<file path="config.mk">
export PLATFORM = ihp-sg13g2
export DESIGN_NAME = uart_tx_periph
export DESIGN_NICKNAME = d
export VERILOG_FILES = /design/src/rtl/uart_pkg.sv /design/src/rtl/uart_tx_fifo.sv /design/src/rtl/uart_tx_periph.sv
export SDC_FILE = /design/constraint.sdc
export NUM_CORES = 1
export LEC_CHECK = 0
export BUFFER_PORTS_ARGS = -buffer_cell sg13g2_buf_2
export CAP_MARGIN = 20
export CORE_UTILIZATION = 40
export CTS_CLUSTER_DIAMETER = 100
export DETAILED_ROUTE_END_ITERATION = 8
export GPL_TIMING_DRIVEN = 0
export PLACE_DENSITY = 0.57
export SYNTH_ARGS = -nofsm -noshare
export SYNTH_HDL_FRONTEND = slang
export SYNTH_SLANG_ARGS = --single-unit
</file>
<file path="constraint.sdc">
create_clock -name clk_i -period 4.5 [get_ports clk_i]
set_clock_uncertainty 0.15 [all_clocks]
set_input_delay 0.675 -clock clk_i [delete_from_list [all_inputs] [get_ports clk_i]]
set_output_delay 0.675 -clock clk_i [all_outputs]
set_load 0.02 [all_outputs]
</file>
<file path="src/rtl/uart_pkg.sv">
// Shared definitions for the memory-mapped UART transmitter: register offsets,
// STATUS bit positions, the TX state encoding and a level-saturation helper.
package uart_pkg;

    localparam logic [1:0] UART_TXDATA = 2'd0;
    localparam logic [1:0] UART_STATUS = 2'd1;
    localparam logic [1:0] UART_CLKDIV = 2'd2;

    localparam int STATUS_BUSY    = 0;
    localparam int STATUS_FULL    = 1;
    localparam int STATUS_EMPTY   = 2;
    localparam int STATUS_OVF     = 3;
    localparam int STATUS_LVL_LSB = 4;

    typedef enum logic [1:0] {
        TX_IDLE  = 2'd0,
        TX_START = 2'd1,
        TX_DATA  = 2'd2,
        TX_STOP  = 2'd3
    } tx_state_e;

    // The STATUS level field is only 4 bits wide, so deeper FIFOs report 15.
    function automatic logic [3:0] sat_level(input logic [31:0] lvl);
        if (lvl > 32'd15) begin
            return 4'hF;
        end else begin
            return lvl[3:0];
        end
    endfunction

endpackage

</file>
<file path="src/rtl/uart_tx_fifo.sv">
// Synchronous FIFO with an extra pointer bit to tell full from empty.
// A push while full is accepted only when a pop frees a slot in the same cycle.
module uart_tx_fifo #(
    parameter int Depth = 8,
    parameter int Width = 8
) (
    input  logic                       clk_i,
    input  logic                       rst_ni,
    input  logic                       push,
    input  logic                       pop,
    input  logic [Width-1:0]           wdata,
    output logic [Width-1:0]           rdata,
    output logic                       full,
    output logic                       empty,
    output logic [$clog2(Depth):0]     level
);

    localparam int AW = $clog2(Depth);

    logic [Width-1:0] mem_r [Depth];
    logic [AW:0]      wr_ptr_r;
    logic [AW:0]      rd_ptr_r;
    logic             do_push_s;
    logic             do_pop_s;

    assign empty     = (wr_ptr_r == rd_ptr_r);
    assign full      = (wr_ptr_r[AW] != rd_ptr_r[AW]) && (wr_ptr_r[AW-1:0] == rd_ptr_r[AW-1:0]);
    assign level     = wr_ptr_r - rd_ptr_r;
    assign do_pop_s  = pop && !empty;
    assign do_push_s = push && (!full || do_pop_s);
    assign rdata     = mem_r[rd_ptr_r[AW-1:0]];

    // Pointer update; both wrap naturally through the extra MSB.
    always_ff @(posedge clk_i or negedge rst_ni) begin
        if (!rst_ni) begin
            wr_ptr_r <= '0;
            rd_ptr_r <= '0;
        end else begin
            if (do_push_s) begin
                wr_ptr_r <= wr_ptr_r + {{AW{1'b0}}, 1'b1};
            end
            if (do_pop_s) begin
                rd_ptr_r <= rd_ptr_r + {{AW{1'b0}}, 1'b1};
            end
        end
    end

    // Storage array, written only on an accepted push.
    always_ff @(posedge clk_i) begin
        if (do_push_s) begin
            mem_r[wr_ptr_r[AW-1:0]] <= wdata;
        end
    end

endmodule

</file>
<file path="src/rtl/uart_tx_periph.sv">
// Bus-attached 8N1 UART transmitter: register decode, TX FIFO and bit FSM.
// Bus handshake mirrors the SRAM: gnt equals req, response one cycle later.
module uart_tx_periph
    import uart_pkg::*;
#(
    parameter logic [15:0] ClkDivReset = 16'd434,
    parameter int          FifoDepth   = 8
) (
    input  logic        clk_i,
    input  logic        rst_ni,
    input  logic        req_i,
    input  logic        we_i,
    input  logic [3:0]  be_i,
    input  logic [31:0] addr_i,
    input  logic [31:0] wdata_i,
    output logic        gnt_o,
    output logic        rvalid_o,
    output logic [31:0] rdata_o,
    output logic        err_o,
    output logic        tx_o,
    output logic        irq_tx_empty_o
);

    localparam int LvlW = $clog2(FifoDepth) + 1;

    logic            wr_txdata_s;
    logic            wr_status_s;
    logic            wr_clkdiv_s;
    logic            push_s;
    logic            pop_s;
    logic            ovf_clr_s;
    logic [7:0]      fifo_rdata_s;
    logic            fifo_full_s;
    logic            fifo_empty_s;
    logic [LvlW-1:0] fifo_level_s;
    logic [15:0]     clkdiv_merge_s;
    logic [15:0]     clkdiv_next_s;
    logic [31:0]     status_s;
    logic [31:0]     rdata_s;
    logic            unused_s;

    logic [15:0]     clkdiv_r;
    logic            ovf_r;
    tx_state_e       state_r;
    logic [15:0]     div_r;
    logic [15:0]     cnt_r;
    logic [2:0]      bit_idx_r;
    logic [7:0]      shift_r;
    logic            tx_r;
    logic            irq_r;
    logic            rvalid_r;
    logic [31:0]     rdata_r;
    logic            err_r;

    assign gnt_o          = req_i;
    assign rvalid_o       = rvalid_r;
    assign rdata_o        = rdata_r;
    assign err_o          = err_r;
    assign tx_o           = tx_r;
    assign irq_tx_empty_o = irq_r;
    assign unused_s       = ^{addr_i[31:4], addr_i[1:0], be_i[3:2], wdata_i[31:16]};

    // Write decode and the new CLKDIV value after byte-enable merging.
    always_comb begin
        wr_txdata_s    = req_i && we_i && (addr_i[3:2] == UART_TXDATA);
        wr_status_s    = req_i && we_i && (addr_i[3:2] == UART_STATUS);
        wr_clkdiv_s    = req_i && we_i && (addr_i[3:2] == UART_CLKDIV);
        push_s         = wr_txdata_s && be_i[0];
        ovf_clr_s      = wr_status_s && be_i[0] && wdata_i[STATUS_OVF];
        pop_s          = (state_r == TX_IDLE) && !fifo_empty_s;
        clkdiv_merge_s = {be_i[1] ? wdata_i[15:8] : clkdiv_r[15:8],
                          be_i[0] ? wdata_i[7:0]  : clkdiv_r[7:0]};
        if (clkdiv_merge_s == 16'd0) begin
            clkdiv_next_s = 16'd1;
        end else begin
            clkdiv_next_s = clkdiv_merge_s;
        end
    end

    // Read mux; writes and the reserved slot return zero.
    always_comb begin
        status_s                                  = 32'd0;
        status_s[STATUS_BUSY]                     = (state_r != TX_IDLE);
        status_s[STATUS_FULL]                     = fifo_full_s;
        status_s[STATUS_EMPTY]                    = fifo_empty_s;
        status_s[STATUS_OVF]                      = ovf_r;
        status_s[STATUS_LVL_LSB+3:STATUS_LVL_LSB] = sat_level(32'(fifo_level_s));
        rdata_s                                   = 32'd0;
        if (!we_i) begin
            case (addr_i[3:2])
                UART_STATUS: rdata_s = status_s;
                UART_CLKDIV: rdata_s = {16'd0, clkdiv_r};
                default:     rdata_s = 32'd0;
            endcase
        end else begin
            rdata_s = 32'd0;
        end
    end

    uart_tx_fifo #(
        .Depth (FifoDepth),
        .Width (8)
    ) u_fifo (
        .clk_i  (clk_i),
        .rst_ni (rst_ni),
        .push   (push_s),
        .pop    (pop_s),
        .wdata  (wdata_i[7:0]),
        .rdata  (fifo_rdata_s),
        .full   (fifo_full_s),
        .empty  (fifo_empty_s),
        .level  (fifo_level_s)
    );

    // Bus response and control registers.
    always_ff @(posedge clk_i or negedge rst_ni) begin
        if (!rst_ni) begin
            rvalid_r <= 1'b0;
            rdata_r  <= 32'd0;
            err_r    <= 1'b0;
            clkdiv_r <= ClkDivReset;
            ovf_r    <= 1'b0;
            irq_r    <= 1'b1;
        end else begin
            rvalid_r <= req_i;
            rdata_r  <= req_i ? rdata_s : 32'd0;
            err_r    <= req_i && (addr_i[3:2] == 2'd3);
            irq_r    <= (state_r == TX_IDLE) && fifo_empty_s;
            if (wr_clkdiv_s) begin
                clkdiv_r <= clkdiv_next_s;
            end
            // A push that is dropped wins over a clear in the same cycle (cannot coincide on one bus).
            if (push_s && fifo_full_s && !pop_s) begin
                ovf_r <= 1'b1;
            end else if (ovf_clr_s) begin
                ovf_r <= 1'b0;
            end
        end
    end

    // Serialiser: each bit is held for div_r cycles, counter reloads on bit entry.
    always_ff @(posedge clk_i or negedge rst_ni) begin
        if (!rst_ni) begin
            state_r   <= TX_IDLE;
            div_r     <= ClkDivReset;
            cnt_r     <= 16'd0;
            bit_idx_r <= 3'd0;
            shift_r   <= 8'd0;
            tx_r      <= 1'b1;
        end else begin
            case (state_r)
                TX_IDLE: begin
                    if (!fifo_empty_s) begin
                        shift_r <= fifo_rdata_s;
                        div_r   <= clkdiv_r;
                        cnt_r   <= clkdiv_r - 16'd1;
                        tx_r    <= 1'b0;
                        state_r <= TX_START;
                    end else begin
                        tx_r    <= 1'b1;
                    end
                end
                TX_START: begin
                    if (cnt_r == 16'd0) begin
                        cnt_r     <= div_r - 16'd1;
                        bit_idx_r <= 3'd0;
                        tx_r      <= shift_r[0];
                        state_r   <= TX_DATA;
                    end else begin
                        cnt_r     <= cnt_r - 16'd1;
                    end
                end
                TX_DATA: begin
                    if (cnt_r == 16'd0) begin
                        cnt_r <= div_r - 16'd1;
                        if (bit_idx_r == 3'd7) begin
                            tx_r    <= 1'b1;
                            state_r <= TX_STOP;
                        end else begin
                            bit_idx_r <= bit_idx_r + 3'd1;
                            shift_r   <= {1'b0, shift_r[7:1]};
                            tx_r      <= shift_r[1];
                        end
                    end else begin
                        cnt_r <= cnt_r - 16'd1;
                    end
                end
                TX_STOP: begin
                    if (cnt_r == 16'd0) begin
                        state_r <= TX_IDLE;
                    end else begin
                        cnt_r   <= cnt_r - 16'd1;
                    end
                end
                default: begin
                    state_r <= TX_IDLE;
                    tx_r    <= 1'b1;
                end
            endcase
        end
    end

endmodule

</file>
==> results of run 1 <==
## cells in the final DEF (no fill, tap or decap), types with 5 or more instances in the layout
master           Yosys  final
sg13g2_a21o_1       11     11
sg13g2_a21oi_1      53     53
sg13g2_a221oi_1      9      9
sg13g2_a22oi_1      13     13
sg13g2_and2_1       18     18
sg13g2_and3_1        6      6
sg13g2_buf_1        58    107
sg13g2_buf_16        1     17
sg13g2_buf_2        14     48
sg13g2_buf_4        12     12
sg13g2_buf_8         3     36
sg13g2_dfrbpq_1    154    154
sg13g2_inv_1        23     29
sg13g2_mux2_1       93     93
sg13g2_mux4_1       16     16
sg13g2_nand2_1      29     29
sg13g2_nand2b_1     20     20
sg13g2_nand3_1      17     17
sg13g2_nand4_1       8      8
sg13g2_nor2_1       35     35
sg13g2_nor2b_1      23     23
sg13g2_nor3_1       22     22
sg13g2_nor4_1       10     10
sg13g2_o21ai_1      53     53
sg13g2_or2_1         5      5
sg13g2_or4_1         5      5
sg13g2_tiehi         1     64
sg13g2_tielo         1     16
sg13g2_xnor2_1      27     27
sg13g2_xor2_1       10     10
## worst min path at each step
stage | startpoint | end | slack (ns) | cells after the start
after global routing | cnt_r[7]$_DFFE_PN0P_ | cnt_r[7]$_DFFE_PN0P_ | 0.17 | 1
after CTS | tx_o$_DFFE_PN1P_ | tx_o$_DFFE_PN1P_ | 0.15 | 2
after global placement | tx_o$_DFFE_PN1P_ | tx_o$_DFFE_PN1P_ | 0.14 | 2
final | tx_o$_DFFE_PN1P_ | tx_o$_DFFE_PN1P_ | 0.14 | 2
after floorplan | clkdiv_r[12]$_DFFE_PN0P_ | rdata_o[12]$_DFF_PN0_ | 0.12 | 1
after detailed placement | tx_o$_DFFE_PN1P_ | tx_o$_DFFE_PN1P_ | 0.15 | 2
## layout make-up
| class | count | area (µm²) |
|---|---|---|
| Sequential cell | 154 | 7540 |
| Timing Repair Buffer | 83 | 664 |
| Tie cell | 80 | 581 |
| Clock buffer | 49 | 1500 |
| Fill cell | 2096 | 18700 |
| Inverter | 24 | 132 |
| Clock inverter | 6 | 32.7 |
| Buffer | 88 | 838 |
| Multi-Input combinational cell | 500 | 6200 |
## flip-flops by register name, indices dropped and copies added (netlist names)
name,cells
rvalid_o,1
err_o,1
irq_tx_empty_o,1
tx_o,1
u_fifo.mem_r,64
clkdiv_r,16
cnt_r,16
u_fifo.rd_ptr_r,4
ovf_r,1
shift_r,8
div_r,16
bit_idx_r,3
state_r,2
rdata_o,16
u_fifo.wr_ptr_r,4
## stage by stage
step | cell area, µm² | worst slack, ns | total power [µW]
after CTS | 17500 | 2.36 | 4290
after global placement | 15600 | 2.22 | 2750
final | 17500 | 2.34 | 4280
after detailed placement | 16000 | 2.20 | 2760
after floorplan | 15300 | 2.66 | 2620
after global routing | 17500 | 2.26 | 4430
## power by group through the flow
| stage | clock network (µW) | logic [µW] | registers [µW] |
|---|---|---|---|
| 2_1_floorplan | 0 | 379 | 2240 |
| 3_3_place_gp | 0 | 482 | 2260 |
| 3_5_place_dp | 0 | 496 | 2270 |
| 4_1_cts | 1540 | 500 | 2250 |
| 5_1_grt | 1610 | 550 | 2270 |
| 6_report | 1530 | 498 | 2250 |
## cells by family (layout without fill, tap and decap cells)
kind of cell / after synthesis / after routing
xor gates and xnor gates: 37 / 37
AOI/OAI and AO/OA: 140 / 140
DFF: 154 / 154
buffers and inverters: 112 / 250
and+or+nand+nor: 214 / 214
other: 2 / 80
muxes: 109 / 109
## tightest hold or removal path, stage by stage, from the launching register on
cell,delay [ns]
sg13g2_dfrbpq_1,0.16
sg13g2_inv_1,0.04
sg13g2_a21oi_1,0.06
## layer usage
layer / GRT usage (%) / vias up / part of all wire (%)
Metal1: - / 3170 / -
Metal2: 19.1 / 2710 / 55
Metal3: 11.9 / 97 / 42
Metal4: 0.178 / 0 / 2.3
Metal5: 0 / - / 0
==> out/results.txt, run 1 <==
result of the run: complete, but fails checks
violated checks: fanout limit
largest family of logic cells by synthesized area: multiplexers
proportion of total power due to net switching: 18.8%
area growth from synthesis to layout: 18.8%
fraction of synthesized cell area in xor and xnor cells: 3.65%
hold buffer count at cts: 0
routed length on Metal3: 12,300 µm
Final Wtd Congestion: 0.445
top cells by area, synth: sg13g2_dfrbpq_1 51%, sg13g2_mux2_1 11%, sg13g2_mux4_1 4.1%
Detailed Routing Iterations Pass 1: 4
most instantiated cells after synthesis: 154 x sg13g2_dfrbpq_1, 93 x sg13g2_mux2_1, 58 x sg13g2_buf_1
cell with the most instances after synthesis: sg13g2_dfrbpq_1
number of slew-limit violations in the final report: 0
# setup viols final: 0
unrepaired setup endpoints after global routing: false
data arrival at the endpoint of the critical path: 2.25 ns
clk sink count: 154
Relative slew margins: 80.6%
endpoint kind of the worst setup timing path: flop
aggregate global-route resource usage: 7.60%
Reg clk slew, reported paths: 0.03 ns
nets: 1,052
first-pass GRT wire length: 44,700 µm
area enclosed by the die boundary: 0.0515 mm²
final cell count without fillers: 984
Data required, critical path: 4.59 ns
via total after detailed routing: 5,977
highest ir drop seen on vdd: 0.00373 V
power density cells: 244 mW/mm²
Metal2 wire length: 16,000 µm
DPL Wire Length: 21,800 µm
buffers and inverters on the worst path: 6
Reg power frac: 52.6%
floorplan die width: 227 µm
level count of the clock H-tree: 5
Syn Std Cell Area: 0.0147 mm²
row cnt: 50
Placeable Area: 0.0362 mm²
multiplexer share of the synthesized area: 15.6%
Crit path depth: 12
total negative slack for setup checks: 0 ns
initial antenna violation count: 0
Crit path max-delay family: simple AND/OR/NAND/NOR gates
CTS tree: done
Net Switching: 802 µW
ant diodes: 0
minimum setup slack among reg-to-reg paths: 2.34 ns
delay contributed by the slowest stage of the critical path: 0.31 ns
worst-case clock buffer depth: 3
number of max-fanout violations in the final report: 1
average via count per standard cell: 6.07
Routed wire per std cell: 29.5 µm
leakage power: 1.27 µW
overall routed net length: 29,000 µm
number of global-route vias before repair: 6,194
dominant synthesized flop cell: sg13g2_dfrbpq_1
Worst Setup Path Type: flop to flop
sequential cell area fraction in the yosys report: 51.2%
num ports: 109
Vert. Die Dim: 227 µm
Setup crit end: cnt_r[10]$_DFFE_PN0P_
Hold Fails Final Rpt: 0
startpoint kind of the worst setup timing path: flop
number of storage elements in the synthesis netlist: 154
Worst Hold Margin: 0.141 ns
clock group share of total power: 35.7%
Post-CTS Setup Inserts: 0
effective utilization at floorplan: 40.7%
combinational group share of total power: 11.6%
Inserted Clock Buffers: 49
largest area contributor in the synthesized netlist: sg13g2_dfrbpq_1
Metal4 Routed Length: 669 µm
port bufs: 34
start point of the critical path: cnt_r[1]$_DFFE_PN0P_
number of remaining DRC errors: 0
cell-by-cell listing of the critical path: buf_8 > nor3_2 > and4_1 > buf_8 > buf_1 > nand4_1 > and2_1 > buf_4 > buf_16 > buf_1 > o21ai_1 > nand3b_1
Max-cap violations: 0
Critical R2R Capture: cnt_r[10]$_DFFE_PN0P_
total global routing overflow: 0
Slowest cell on crit path: sg13g2_nand4_1
Tightest Pin Transition: 0.487 ns
period utilisation layout: 48.0%
maximum clock frequency: 0.463 GHz
clock period minus worst slack: 2.16 ns
post-route ant nets: 0
internal power: 3470 µW
share of the core filled with cells: 48.3%
area share of and/or/nand/nor cells after synthesis: 13.4%
Mean Syn Cell Area: 19.2 µm²
pin count of the biggest net entering global routing: 17
fraction of layout instances using a drive strength above 1: 12.5%
class of the most critical hold timing path: flop to flop
largest fanout on the critical path: 8
worst reg2reg startpoint: cnt_r[1]$_DFFE_PN0P_
warning count from the yosys run: 1
buffer cell driving the clock tree root: sg13g2_buf_8
inserted tap cell count: 0
instance count of the mapped netlist: 768
count of unique library cells instantiated by Yosys: 39
post-CTS resize count: 0
number of cells on the worst reg-to-reg path: 12
share of Yosys cell area claimed by the top area cell type: 51.2%
Worst-Skew Late Latency: 0.37 ns
number of placed instances with taps included: 929
Compound-Gate Fraction of Synth Area: 9.42%
initial DRC count: 280
(Power assumes the default switching activity.)
==> inputs of run 2 (changes only) <==
Clock period 4.5 ns to 2 ns, I/O delays scaled along.
==> run 2 against run 1 <==
Effect of this change: the run still ends with fanout limit unresolved; wire length up 0.65%; fmax rose by 14%; final cell count grew 1.4%; count of clock-buffer cells in the layout did not move; non-clock buffer count grew 14; first-iteration DRC count is 0.36% higher; power up 130%; final area is 1.3% higher; via count up 0.94%; largest cell class unchanged.
==> out/results.txt, run 2 (synthesis results as in run 1) <==
Worst Setup Path Type: flop to flop
Vert. Die Dim: 227 µm
clock group share of total power: 35.7%
total global routing overflow: 0
startpoint kind of the worst setup timing path: flop
least setup slack across all paths after layout: 0.110 ns
number of filler cells placed in the layout: 2,078
Metal2 wire length: 16,000 µm
floorplan die width: 227 µm
proportion of total power due to net switching: 18.8%
result of the run: complete, but fails checks
inserted tap cell count: 0
total placed instance area: 0.0160 mm²
Metal4 Routed Length: 771 µm
Detailed Routing Iterations Pass 1: 4
clk sink count: 154
CTS tree: done
Largest register FFs: 64
share of the core filled with cells: 49.0%
number of max-fanout violations in the final report: 1
Hold Fails Final Rpt: 0
worst reg2reg startpoint: cnt_r[1]$_DFFE_PN0P_
ant diodes: 0
Max-cap violations: 0
final std cell area, no fill: 0.0177 mm²
row cnt: 50
initial DRC count: 281
highest ir drop seen on vdd: 0.00836 V
buffer cell driving the clock tree root: sg13g2_buf_8
level count of the clock H-tree: 5
Data required, critical path: 2.09 ns
Tightest Pin Transition: 0.488 ns
unrepaired setup endpoints after global routing: false
data arrival at the endpoint of the critical path: 1.98 ns
start point of the critical path: cnt_r[1]$_DFFE_PN0P_
Relative slew margins: 80.6%
most common cell after layout, fill and taps aside: sg13g2_dfrbpq_1
maximum clock frequency: 0.529 GHz
number of remaining DRC errors: 0
area growth from synthesis to layout: 20.3%
via total after detailed routing: 6,033
routed length on Metal3: 12,400 µm
Net Switching: 1810 µW
port bufs: 34
number of global-route vias before repair: 6,241
number of slew-limit violations in the final report: 0
largest fanout on the critical path: 8
pin count of the biggest net entering global routing: 17
Routed wire per std cell: 29.2 µm
worst-case clock buffer depth: 3
Reg power frac: 52.6%
clock period minus worst slack: 1.89 ns
final total power: 9630 µW
Reg clk slew, reported paths: 0.03 ns
combinational group share of total power: 11.8%
num ports: 109
leakage power: 1.26 µW
DPL Wire Length: 21,800 µm
Final Wtd Congestion: 0.445
Worst-Skew Late Latency: 0.37 ns
Placeable Area: 0.0362 mm²
highest-count cells in the layout ignoring fill and taps: 154 x sg13g2_dfrbpq_1, 102 x sg13g2_buf_1, 93 x sg13g2_mux2_1
internal power: 7830 µW
area enclosed by the die boundary: 0.0515 mm²
violated checks: fanout limit
DP Worst Slack: -0.118 ns
Inserted Clock Buffers: 49
endpoint kind of the worst setup timing path: flop
initial antenna violation count: 0
post-route ant nets: 0
aggregate global-route resource usage: 7.64%
overall routed net length: 29,200 µm
effective utilization at floorplan: 40.7%
fraction of layout instances using a drive strength above 1: 13.5%
average via count per standard cell: 6.05
nets: 1,066
class of the most critical hold timing path: primary input to flop
hold path startpoint: wdata_i[5]
# setup viols final: 0
period utilisation layout: 94.5%
first-pass GRT wire length: 45,000 µm
power density cells: 544 mW/mm²
run 2: cell types whose count changed in the layout (fill, tap and decap cells not counted), sizes merged:
cell	previous run	this run
dlygate4sd3	0	10
buf	220	224
run 2: layer usage:
metal   global-route usage, %  vias up  share of wire (%)
Metal4                  0.178        0                2.6
Metal5                      0        -                  0
Metal1                      -     3195                  -
Metal2                   19.2     2745                 55
Metal3                   11.9       93                 42
run 2: final timing paths:
kind,slack [ns],cells after the start,to
hold / removal,0.009,2,clkdiv_r[5]$_DFFE_PN1P_
max in group asynchronous,0.74,5,div_r[10]$_DFFE_PN0P_
setup reg to reg,0.11,13,cnt_r[10]$_DFFE_PN0P_
hold reg to reg,0.14,2,tx_o$_DFFE_PN1P_
setup / recovery,0.11,13,cnt_r[10]$_DFFE_PN0P_
min in group asynchronous,0.31,3,u_fifo.rd_ptr_r[2]$_DFFE_PN0P_
run 2: final cells by class:
type                            count  area [µm²]  share of cell area (%)
Buffer                             87         831                    4.69
Clock buffer                       49        1500                    8.49
Clock inverter                      6        32.7                   0.184
Inverter                           24         132                   0.747
Multi-Input combinational cell    500        6210                    35.1
Sequential cell                   154        7540                    42.6
Tie cell                           80         581                    3.28
Timing Repair Buffer               98         885                    5.00
run 2: power by group through the flow:
stage               clock network [µW]  logic, µW  registers, µW
floorplan                            0        853           5040
global placement                     0       1080           5100
detailed placement                   0       1120           5100
CTS                               3470       1140           5070
global route                      3630       1250           5100
finish                            3440       1130           5060
run 2: critical path, cell delays in order (launching register included):
cell and delay (ns):
sg13g2_dfrbpq_1 0.18, sg13g2_buf_8 0.08, sg13g2_nor3_2 0.15, sg13g2_and4_1 0.21, sg13g2_buf_8 0.08, sg13g2_buf_2 0.11
sg13g2_nand4_1 0.11, sg13g2_buf_4 0.12, sg13g2_and2_1 0.08, sg13g2_buf_4 0.09, sg13g2_buf_16 0.08, sg13g2_buf_2 0.12
sg13g2_o21ai_1 0.10, sg13g2_nand3b_1 0.10
run 2: metrics by stage:
stage                     TNS (ns)  hold WS (ns)  std cells
after floorplan                  0         0.125        846
after global placement           0         0.136        880
after detailed placement    -0.844         0.147        929
after CTS                        0        0.0162        995
after global routing             0        0.0187        998
final                            0       0.00872        998
run 2: timing repair:
item,in CTS,in global routing
gates resized for setup,2,8
setup endpoints to repair,15,31
pin swaps,2,1
setup buffers,2,3
hold endpoints to repair,10,0
hold buffers,10,0
